===== src/rtl/ddr_score_keeper_pkg.sv =====
// Shared definitions for the scoring stage: game-state codes, arrow width, saturation limits, window FSM encoding.
package ddr_score_keeper_pkg;

    localparam int STATE_BITS      = 1;
    localparam int NUM_ARROWS_BITS = 2;

    localparam logic [STATE_BITS:0] STATE_RESET    = 2'd0;
    localparam logic [STATE_BITS:0] STATE_PLAY     = 2'd1;
    localparam logic [STATE_BITS:0] STATE_PAUSE    = 2'd2;
    localparam logic [STATE_BITS:0] STATE_GAMEOVER = 2'd3;

    localparam int SCORE_W = 14;

    typedef enum logic [1:0] {
        IDLE   = 2'd0,
        ARMED  = 2'd1,
        SCORED = 2'd2
    } win_state_t;

endpackage


===== src/rtl/ddr_score_keeper_rise_detect.sv =====
// Registered rising-edge detector; the delay register samples every cycle so gating elsewhere never fabricates an edge.
// Latency: combinational pulse against a one-cycle-old copy; no backpressure.
module rise_detect (
    input  logic clk,
    input  logic reset,
    input  logic i_d,
    output logic o_rise
);

    logic r_q;

    always_ff @(posedge clk or posedge reset) begin
        if (reset) r_q <= 1'b0;
        else       r_q <= i_d;
    end

    assign o_rise = i_d & ~r_q;

endmodule


===== src/rtl/ddr_score_keeper.sv =====
// Score / combo / best-combo keeper driven by hit events and beat windows, saturating at SCORE_MAX.
// Latency: outputs registered, update one cycle after the input edge; no backpressure, events accepted every cycle.
module ddr_score_keeper
    import ddr_score_keeper_pkg::*;
#(
    parameter int SCORE_MAX  = 9999,
    parameter int COMBO_STEP = 10,
    parameter int MULT_MAX   = 4,
    parameter int COMBO_SHOW = 2
) (
    input  logic                       clk,
    input  logic                       reset,
    input  logic [STATE_BITS:0]        state,
    input  logic                       metronome_clk,
    input  logic [NUM_ARROWS_BITS:0]   arrow,
    input  logic                       correctHit,
    input  logic                       incorrectHit,
    output logic [SCORE_W-1:0]         score,
    output logic [SCORE_W-1:0]         comboCount,
    output logic [SCORE_W-1:0]         bestCombo,
    output logic                       combo_en
);

    logic w_beat, w_right, w_wrong;

    rise_detect u_beat  (.clk(clk), .reset(reset), .i_d(metronome_clk), .o_rise(w_beat));
    rise_detect u_right (.clk(clk), .reset(reset), .i_d(correctHit),    .o_rise(w_right));
    rise_detect u_wrong (.clk(clk), .reset(reset), .i_d(incorrectHit),  .o_rise(w_wrong));

    win_state_t r_win, w_next;
    logic w_hit, w_brk, w_clr;

    always_ff @(posedge clk or posedge reset) begin
        if (reset) r_win <= IDLE;
        else       r_win <= w_next;
    end

    // A hit landing on the closing beat is charged to the old window, and the new one opens ARMED.
    always_comb begin
        w_next = r_win;
        w_hit  = 1'b0;
        w_brk  = 1'b0;
        w_clr  = 1'b0;
        case (state)
            STATE_RESET: begin
                w_clr  = 1'b1;
                w_next = IDLE;
            end
            STATE_PLAY: begin
                case (r_win)
                    IDLE:   if (w_beat) w_next = ARMED;
                    ARMED: begin
                        if (w_wrong) begin
                            w_brk  = 1'b1;
                            w_next = w_beat ? ARMED : SCORED;
                        end else if (w_right) begin
                            w_hit  = 1'b1;
                            w_next = w_beat ? ARMED : SCORED;
                        end else if (w_beat && (arrow != '0)) begin
                            w_brk  = 1'b1;
                        end
                    end
                    SCORED: if (w_beat) w_next = ARMED;
                    default: w_next = IDLE;
                endcase
            end
            STATE_GAMEOVER: w_next = IDLE;
            default: ;
        endcase
    end

    logic [SCORE_W-1:0] r_score, r_combo, r_best;
    logic               r_combo_en;
    logic [SCORE_W-1:0] w_mult, w_score_inc, w_combo_inc, w_best_inc;
    logic [SCORE_W:0]   w_score_sum;

    // Multiplier from the pre-increment combo, clamped once the combo reaches the top step.
    always_comb begin
        if (r_combo >= SCORE_W'((MULT_MAX - 1) * COMBO_STEP))
            w_mult = SCORE_W'(MULT_MAX);
        else
            w_mult = r_combo / SCORE_W'(COMBO_STEP) + SCORE_W'(1);
        w_score_sum = {1'b0, r_score} + {1'b0, w_mult};
        w_score_inc = (w_score_sum >= (SCORE_W + 1)'(SCORE_MAX)) ? SCORE_W'(SCORE_MAX)
                                                                : w_score_sum[SCORE_W-1:0];
        w_combo_inc = (r_combo >= SCORE_W'(SCORE_MAX)) ? r_combo : r_combo + SCORE_W'(1);
        w_best_inc  = (w_combo_inc > r_best) ? w_combo_inc : r_best;
    end

    always_ff @(posedge clk or posedge reset) begin
        if (reset) begin
            r_score    <= '0;
            r_combo    <= '0;
            r_best     <= '0;
            r_combo_en <= 1'b0;
        end else if (w_clr) begin
            r_score    <= '0;
            r_combo    <= '0;
            r_best     <= '0;
            r_combo_en <= 1'b0;
        end else if (w_brk) begin
            r_combo    <= '0;
            r_combo_en <= 1'b0;
        end else if (w_hit) begin
            r_score    <= w_score_inc;
            r_combo    <= w_combo_inc;
            r_best     <= w_best_inc;
            r_combo_en <= (w_combo_inc >= SCORE_W'(COMBO_SHOW));
        end
    end

    assign score      = r_score;
    assign comboCount = r_combo;
    assign bestCombo  = r_best;
    assign combo_en   = r_combo_en;

endmodule


===== config.mk =====
export PLATFORM = ihp-sg13g2
export DESIGN_NAME = ddr_score_keeper
export DESIGN_NICKNAME = d
export VERILOG_FILES = /design/src/rtl/ddr_score_keeper_pkg.sv /design/src/rtl/ddr_score_keeper_rise_detect.sv /design/src/rtl/ddr_score_keeper.sv
export SDC_FILE = /design/constraint.sdc
export NUM_CORES = 1
export LEC_CHECK = 0
export BUFFER_PORTS_ARGS = -buffer_cell sg13g2_buf_2
export CAP_MARGIN = 15
export CORE_MARGIN = 20
export CORE_UTILIZATION = 55
export CTS_BUF_LIST = sg13g2_buf_16
export DETAILED_ROUTE_END_ITERATION = 10
export PLACE_DENSITY_LB_ADDON = 0.05
export SLEW_MARGIN = 25
export SYNTH_ARGS = -nofsm -noshare
export SYNTH_HDL_FRONTEND = slang
export SYNTH_SLANG_ARGS = --single-unit

===== constraint.sdc =====
create_clock -name clk -period 8.05 [get_ports clk]
set_input_delay 0 -clock clk [delete_from_list [all_inputs] [get_ports clk]]
set_output_delay 0 -clock clk [all_outputs]
set_load 0.01 [all_outputs]

==> metrics.txt, run 1 <==
outcome complete, no violations; worst path required time 8090 ps; Final Skew 4.02 ps; Reg2Reg Depth 20; post_cts resized 0; vias per cell 7.05; Max Clk Rate 0.225 GHz; antenna violations before repair 0; CTS buffer count 9; Post-Syn Nets 683; Die X 164 um; Pwr Density 65.7 nW/um^2; DRT Wirelength 18,700 um; DPL Wire Length 14,800 um; CTS root buf buf_16; CP cell instances buf_1, buf_1, nand2_1, o21ai_1, a221oi_1, a221oi_1, buf_1, nor2_1, a21o_1, a221oi_1, nand2b_1, o21ai_1, a21oi_2, a221oi_1, nor3_2, and2_1, a221oi_1, nand3_1, buf_1, and3_1; Peak VDD IR 1.31 mV; Synth top area share 27.7%; H-tree depth 3; Final Hold Vio Count 0; total track usage 9.59%; Max-Cap Viols 0; postcts setup bufs 0; register area 2350 sq um; synthesized area 8500 sq um; Layout Nets 740; Final period util 55.2%; Worst Path Class, Setup flip-flop to flip-flop; cts hold-fix bufs 3; slowest CP cell a221oi_1; CP Data Arrival Time 4490 ps; die height 164 um; worst-skew pair later-pin latency 160 ps; commonest non-fill, non-tap cells in the layout 77 x o21ai_1, 71 x nand2_1, 57 x nor2_1; final setup margin 3610 ps; max-fanout violation count 0; fin crit period 4440 ps; Max Root-Sink Buffers 2; CP Capture Type flip-flop; #FFs+latches synth 48; Multi-input gate area 5330 sq um; largest net degree at the start of global routing 9; starting density of the core 56.8%; Detail Route Antenna Nets 0; top area cells in the synthesized netlist dfrbpq_1 28%, o21ai_1 8.2%, nand2_1 6.1%, nor2_1 4.9%, a21oi_1 4.8%; Pins Over Slew Limit 0; HP Class input port to asynchronous set/reset pin; Pleak 402 nW; Cells after Synth 673; Site Rows 32; GP Congestion 0.516; Post-Layout Cell Count 728; global-route wire length before repair 30,900 um; CTS tree done; Port Buffers 52; Area growth syn-to-layout 8.00%; # IOs 53; Post-Syn Area per Cell 12.6 sq um; # Taps 0; full die area 27,000 sq um; cell mode on critical path a221oi_1; ant diodes 0; vias in the first global route 5,014; hold slack 187 ps; leading area contributor after synthesis dfrbpq_1; drt initial violations 290; pre-CTS setup slack 3690 ps; RSZ-0062 raised after global routing false; WL/cell 25.7 um; Setup TNS 0 ps; Core Region 15,000 sq um; GRT overflow 0; Netlist cell types 36; DP Cell Count 716; Max FO, Critical Path 8; Initial DRT Pass Iterations 4; Vias 5,133; CP Launch Type flip-flop; # fillers 875; Max-slew headroom 75.1%; final core utilization 61.3%; Ys Warns 1; CTS sink cnt 48; # DRC 0; share of layout cells above drive strength 1 10.9%; most common cell after layout, fill and taps aside o21ai_1; worst-margin pin slew 624 ps; CTS clk-pin slew, worst paths 20 ps; CP peak stage delay 440 ps; Finish-stage setup viols 0; register area share after synthesis 27.7%
## report_power, final
group,switching [W],total [W],internal [W]
clock network,0.0000714,0.000234,0.000162
registers,0.00000173,0.000329,0.000328
logic,0.0000243,0.0000403,0.0000159
## sequential cells by signal (all words and copies together) (netlist names)
name / count
bestCombo: 14
comboCount: 14
score: 14
r_win: 2
combo_en: 1
u_beat.r_q: 1
u_right.r_q: 1
u_wrong.r_q: 1
## kinds of logic (layout without fill, tap and decap cells)
group | count (synthesis) | count (layout) | synth area share [%]
AOI/OAI and AO/OA | 189 | 189 | 23.4
xor gates and xnor gates | 27 | 27 | 4.61
buffers and inverters | 95 | 150 | 9.63
DFF | 48 | 48 | 27.7
muxes | 7 | 7 | 1.49
and+or+nand+nor | 307 | 307 | 33.3
## worst paths after layout
path                                startpoint        end  slack, ps
worst max register to register  comboCount[13]   score[6]       3610
max in group asynchronous                reset   r_win[0]       7130
worst max-delay path            comboCount[13]   score[6]       3610
min in group clk                      state[0]   r_win[1]        200
worst min register to register        combo_en   combo_en        290
worst min-delay path                     reset  score[11]        190
## synth_stat cells
cell type and instances:
nand2_1 71, a22oi_1 15, nand3_1 36, buf_8 7, nand3b_1 4, and2_2 1
xnor2_1 23, nor2_1 57, nor4_1 11, and3_1 11, nand4_1 19, inv_2 1
or3_1 5, buf_4 6, a21oi_1 45, buf_2 14, or2_1 6, nor4_2 1
inv_1 30, mux2_1 7, dfrbpq_1 48, a221oi_1 24, buf_1 37, o21ai_1 77
nor2b_1 11, nand2b_1 11, a21o_1 21, and4_1 7, xor2_1 4, and2_1 16
a21oi_2 7, nor2b_2 2, nor3_2 4, or4_1 10, nor3_1 22, nand2_2 2
## per-stage QoR
| stage | instance area, sq um | total power (W) |
|---|---|---|
| final | 9180 | 0.000604 |
| after global routing | 9180 | 0.000620 |
| after CTS | 9180 | 0.000606 |
| after detailed placement | 8730 | 0.000371 |
| after global placement | 8730 | 0.000370 |
| after floorplan | 8500 | 0.000359 |
## routing by layer
layer	part of all wire, %	GRT usage [%]	routed length [um]	vias up
Metal3	44	14.7	8310	203
Metal1	-	-	-	2542
Metal4	5.8	0.187	1090	7
Metal5	0.21	0	40	-
Metal2	50	24.7	9260	2381
## critical path, delay by kind of cell, from the launching register on
kind                   cells  cell delay (ps)
AND/OR/NAND/NOR            7             1240
buffers and inverters      4              860
AO/OA/AOI/OAI              9             1990
flip-flops                 1              250
## layout make-up
class	count	area share, %
sequential	48	25.6
clock buffer	9	4.45
timing repair buffer	110	10.0
inverter	31	1.86
multi-input combinational	530	58.1
Note: power is estimated with default switching activity, not from simulation.
==> inputs of run 2 (changes only) <==
==> constraint.sdc (replaced) <==
create_clock -name clk -period 3.89 [get_ports clk]
set_input_delay 0 -clock clk [delete_from_list [all_inputs] [get_ports clk]]
set_output_delay 0 -clock clk [all_outputs]
set_load 0.01 [all_outputs]
==> run 2 against run 1 <==
Effect of this change:
- largest power group unchanged
- sequential power is 110% higher
- routed wire length is 0.76% higher
- clock skew is 0.68 ps lower
- sequential share of layout area is 0.35 points lower
- highest routed layer is now Metal4
- non-clock buffer count is 17 higher
- design area is 1.4% higher
- final cell count is 2.3% higher
- first-iteration DRC count is 10% lower
- critical path type unchanged
==> metrics.txt, run 2 (same netlist as run 1, synthesis figures left out) <==
final core utilization 62.2% (+0.86 points); HP Class input port to flip-flop; ant diodes 0 (unchanged); DRT Wirelength 18,800 um (+0.76%); pre-CTS setup slack 290 ps (-3400 ps); fin crit period 3550 ps (-896 ps); CTS sink cnt 48 (unchanged); total track usage 9.52% (-0.063 points); # fillers 876 (+0.11%); commonest non-fill, non-tap cells in the layout 77 x o21ai_1, 71 x nand2_1, 69 x buf_1; Finish-stage setup viols 0 (unchanged); Layout Nets 757 (+2.3%); total power 0.00125 W (+110%); Initial DRT Pass Iterations 4 (unchanged); Max FO, Critical Path 8 (unchanged); worst path required time 3930 ps (-4160 ps); H-tree depth 3 (unchanged); drt initial violations 261 (-10%); CTS clk-pin slew, worst paths 20 ps (about the same); Pins Over Slew Limit 0 (unchanged); antenna violations before repair 0 (unchanged); worst-skew pair later-pin latency 160 ps (about the same); Port Buffers 52 (unchanged); outcome complete, no violations; Pleak 392 nW (-2.5%); die height 164 um (unchanged); WHS Path Cells 4; Max-Cap Viols 0 (unchanged); post_cts resized 0 (unchanged); Site Rows 32 (unchanged); Final Skew 3.34 ps (-0.681 ps); global-route wire length before repair 30,500 um (-1.1%); final setup margin 342 ps (-3260 ps); WHS Endpoint r_win[0]; Post-DP Area 8800 sq um (+0.83%); final instance area 9310 sq um (+1.4%); hold_sp state[0]; Detail Route Antenna Nets 0 (unchanged); Die X 164 um (unchanged); GRT overflow 0 (unchanged); largest net degree at the start of global routing 9 (unchanged); max-fanout violation count 0 (unchanged); Max-slew headroom 85.1% (+9.9 points); vias in the first global route 4,905 (-2.2%); CTS buffer count 9 (unchanged); GP Congestion 0.512 (-0.79%); # DRC 0 (unchanged); CP Launch Type flip-flop; Max Root-Sink Buffers 2 (unchanged); DPL Wire Length 15,000 um (+1.4%); Final Hold Vio Count 0 (unchanged); CP Capture Type flip-flop; # IOs 53 (unchanged); Pwr Density 134 nW/um^2 (+100%); Peak VDD IR 1.87 mV (+43%); CTS root buf buf_16; full die area 27,000 sq um (unchanged); Reg-to-Reg Start comboCount[9]; Area growth syn-to-layout 9.52%; Max Clk Rate 0.282 GHz (+25%); vias per cell 6.88 (-2.5%); # Taps 0 (unchanged); Worst Path Class, Setup flip-flop to flip-flop; CP Data Arrival Time 3590 ps (-900 ps); slack of the worst reg-to-reg path 340 ps (-3260 ps); Core Region 15,000 sq um (unchanged); share of layout cells above drive strength 1 11.0% (+0.16 points); most common cell after layout, fill and taps aside o21ai_1; WL/cell 25.3 um (-1.5%); Final period util 91.2% (+36 points); Reg2Reg Depth 21 (+5.0%); Vias 5,123 (-0.19%); worst-margin pin slew 375 ps (-249 ps); CTS tree done; Critical R2R Capture score[6]; starting density of the core 56.8% (unchanged)
## run 2: changes by cell type in the layout (fill, tap and decap cells not counted), sizes merged
cell / previous run / this run
buf: 116 / 133
## run 2: where the power goes
group	total, W	switching, W	internal (W)
Combinational	0.0000841	0.0000511	0.0000329
Clock	0.000483	0.000147	0.000336
Sequential	0.000682	0.00000372	0.000678
Total	0.00125	0.000202	0.00105
## run 2: worst max-delay path by stage
stage | start | endpoint | cells past startpoint
5_1_grt | comboCount[9] | score[6] | 21
6_report | comboCount[9] | score[6] | 21
3_5_place_dp | comboCount[13] | score[7] | 19
2_1_floorplan | comboCount[11] | score[5] | 22
3_3_place_gp | comboCount[8] | score[6] | 19
4_1_cts | comboCount[13] | score[6] | 19
## run 2: critical path: stages, from the launching register on
cell	delay, ps
dfrbpq_1	240
buf_1	150
buf_1	150
xor2_1	80
a221oi_1	290
o21ai_1	120
buf_2	120
buf_1	80
o21ai_1	150
mux2_1	140
nand4_1	200
buf_1	190
and4_1	150
or4_1	210
a21oi_2	110
a221oi_1	160
nor3_2	160
and2_1	190
a221oi_1	120
nand3_1	80
buf_1	170
and3_1	150
## run 2: through the flow
stage / setup TNS [ps] / hold WS [ps] / cells
after floorplan: 0 / 32.2 / 673
after global placement: 0 / 97.2 / 726
after detailed placement: 0 / 97.0 / 726
after CTS: 0 / 170 / 738
after global routing: -7.14 / 196 / 745
final: 0 / 181 / 745
## run 2: per-layer routing
| layer | wire [um] | track usage, % | up-vias | share of wire [%] |
|---|---|---|---|---|
| Metal2 | 9760 | 24.8 | 2345 | 52 |
| Metal5 | 0 | 0 | - | 0 |
| Metal4 | 841 | 0.0682 | 0 | 4.5 |
| Metal3 | 8240 | 14.4 | 200 | 44 |
| Metal1 | - | - | 2578 | - |
## run 2: final cells by class
type | instances | area (sq um) | area share [%]
inverter | 31 | 171 | 1.83
timing repair buffer | 127 | 1050 | 11.3
sequential | 48 | 2350 | 25.3
clock buffer | 9 | 408 | 4.38
multi-input combinational | 530 | 5330 | 57.3
## run 2: timing repair
item                                    CTS  global route
endpoints found under the setup margin    0            14
setup buffers                             0             7
hold buffers                              3             0
hold endpoints to repair                  3             0
==> inputs of run 3 (changes only) <==
--- a/config.mk
+++ b/config.mk
@@ -11,6 +11,7 @@
 export CORE_UTILIZATION = 55
 export CTS_BUF_LIST = sg13g2_buf_16
 export DETAILED_ROUTE_END_ITERATION = 10
+export GPL_TIMING_DRIVEN = 0
 export PLACE_DENSITY_LB_ADDON = 0.05
 export SLEW_MARGIN = 25
 export SYNTH_ARGS = -nofsm -noshare
==> run 3 against run 2 <==
Effect of this change:
- fmax down 1.7%
- clock-buffer cell count unchanged
- final cell count up 8.1%
- non-clock buffer count up 60
- critical path depth up 6
- via count up 12%
- global-route usage up 1.1 points
- register-to-register slack worse by 60 ps
- total power up 0.66%
- largest power group unchanged
==> metrics.txt, run 3 (same netlist as run 1, synthesis figures left out) <==
worst-skew pair later-pin latency 160 ps (about the same); # fillers 801 (-8.6%); Max-Cap Viols 0 (unchanged); CP Launch Type flip-flop; switching fraction of total power 16.6% (+0.41 points); Max Root-Sink Buffers 2 (unchanged); Final Hold Vio Count 0 (unchanged); H-tree depth 3 (unchanged); CP Capture Type flip-flop; drt initial violations 396 (+52%); # DRC 0 (unchanged); Peak VDD IR 2.73 mV (+46%); total track usage 10.6% (+1.1 points); WL/cell 26.9 um (+6.4%); Vias 5,725 (+12%); commonest non-fill, non-tap cells in the layout 91 x buf_1, 77 x buf_2, 77 x o21ai_1; most common cell after layout, fill and taps aside buf_1; GRT overflow 0 (unchanged); full die area 27,000 sq um (unchanged); hold slack 178 ps (-3.13 ps); Finish-stage setup viols 0 (unchanged); CTS sink cnt 48 (unchanged); antenna violations before repair 0 (unchanged); starting density of the core 56.8% (unchanged); Post-DP Area 9320 sq um (+5.9%); Core Region 15,000 sq um (unchanged); Final period util 92.8% (+1.6 points); final instance area 9990 sq um (+7.3%); max-fanout violation count 0 (unchanged); # IOs 53 (unchanged); Area growth syn-to-layout 17.5%; Pleak 369 nW (-5.9%); internal power 0.00105 W (+0.17%); worst path required time 3940 ps (about the same); DRT Wirelength 21,700 um (+15%); WL Metal3 9230 um (+12%); CTS buffer count 9 (unchanged); clock power share 38.6% (about the same); vias in the first global route 5,240 (+6.8%); Site Rows 32 (unchanged); wire length on Metal2 10,200 um (+4.8%); DPL Wire Length 17,000 um (+13%); Pins Over Slew Limit 0 (unchanged); Pwr Density 126 nW/um^2 (-6.2%); largest net degree at the start of global routing 9 (unchanged); Seq pwr share 54.2% (-0.4 points); global-route wire length before repair 33,500 um (+9.6%); Port Buffers 52 (unchanged); Initial DRT Pass Iterations 4 (unchanged); # Taps 0 (unchanged); outcome complete, no violations; Metal4 WL post-DR 2180 um (+160%); share of layout cells above drive strength 1 15.5% (+4.5 points); sw power 0.000208 W (+3.2%); CTS tree done; die height 164 um (unchanged); Detail Route Antenna Nets 0 (unchanged); Worst Path Class, Setup flip-flop to flip-flop; Comb power frac 7.2% (+0.5 points); Max-slew headroom 85.2% (+0.11 points); ant diodes 0 (unchanged); Final Skew 5.10 ps (+1.77 ps); Layout Nets 817 (+7.9%); GP Congestion 0.511 (-0.29%); vias per cell 7.11 (+3.4%); worst-margin pin slew 372 ps (-2.80 ps); HP Class input port to asynchronous set/reset pin; Max FO, Critical Path 8 (unchanged); fin crit period 3610 ps (+62.0 ps); CTS clk-pin slew, worst paths 20 ps (about the same); CTS root buf buf_16; CP Data Arrival Time 3660 ps (+70 ps); Die X 164 um (unchanged); Max Clk Rate 0.277 GHz (-1.7%); top sig layer Metal5
==> run 3: changes by cell type in the layout (fill, tap and decap cells not counted) <==
cell    before  now
buf_1       69   91
buf_2       55   77
buf_4        0    9
buf_8        0    7
inv_1       30   29
inv_2        1    2
nor2_1      57   55
nor2_2       0    2
nor3_1      22   20
nor3_2       4    6
==> run 3: repair_timing <==
action | 4_1_cts | 5_1_grt
hold endpoints to repair | 3 | 0
setup buffers | 6 | 15
hold buffers | 3 | 0
resized for setup | 3 | 17
endpoints found under the setup margin | 8 | 13
pin swaps | 6 | 13
==> run 3: worst max-delay path, stage by stage (launching register included) <==
cell and delay (ps):
dfrbpq_1 180, buf_8 80, buf_2 120, buf_2 110, buf_4 110, o21ai_1 100
a21o_1 130, nand3_1 100, a221oi_1 160, buf_2 140, buf_8 90, buf_4 110
nor4_1 70, a21oi_2 170, a21o_1 190, nand2_2 110, or4_1 210, a21oi_1 110
a221oi_1 140, buf_1 110, a221oi_1 170, nor2b_1 80, a221oi_1 170, buf_4 140
nand3_1 110, buf_4 110, buf_4 90, and3_1 80
==> run 3: path summary, 6_finish.rpt <==
| kind | from | end | slack (ps) | cells after the start |
|---|---|---|---|---|
| setup reg to reg | comboCount[9] | score[6] | 280 | 27 |
| max in group asynchronous | reset | r_win[0] | 3120 | 5 |
| min in group clk | state[0] | r_win[0] | 190 | 4 |
| hold / removal | reset | comboCount[6] | 180 | 3 |
| hold reg to reg | score[13] | score[13] | 290 | 2 |
| setup / recovery | comboCount[9] | score[6] | 280 | 27 |
==> run 3: through the flow <==
stage	TNS [ps]	worst slack, ps	instances	util [%]	total power (W)
floorplan	0	955	673	-	0.000742
global placement	0	574	725	59.9	0.000765
detailed placement	-994	-152	772	62.2	0.000771
CTS	0	19.6	790	65.6	0.00126
global route	-130	-32.1	805	66.7	0.00129
finish	0	280	805	66.7	0.00126
==> run 3: cell type report <==
cell class / instances / area, sq um / area share [%]
Multi-Input combinational cell: 530 / 5350 / 53.6
Sequential cell: 48 / 2350 / 23.5
Timing Repair Buffer: 123 / 1050 / 10.6
Buffer: 64 / 650 / 6.50
Clock buffer: 9 / 408 / 4.09
Inverter: 31 / 172 / 1.73
==> run 3: power groups by stage <==
| stage | sequential [W] | clock [W] | combinational (W) |
|---|---|---|---|
| floorplan | 0.000687 | 0 | 0.0000552 |
| global route | 0.000681 | 0.000509 | 0.0000975 |
| global placement | 0.000687 | 0 | 0.0000784 |
| finish | 0.000681 | 0.000486 | 0.0000906 |
| detailed placement | 0.000686 | 0 | 0.0000853 |
| CTS | 0.000681 | 0.000491 | 0.0000888 |
==> run 3: routing by layer <==
metal,track usage [%],vias to the layer above
Metal3,15.8,388
Metal4,0.937,6
Metal2,27.2,2631
Metal1,-,2700
Metal5,0,-
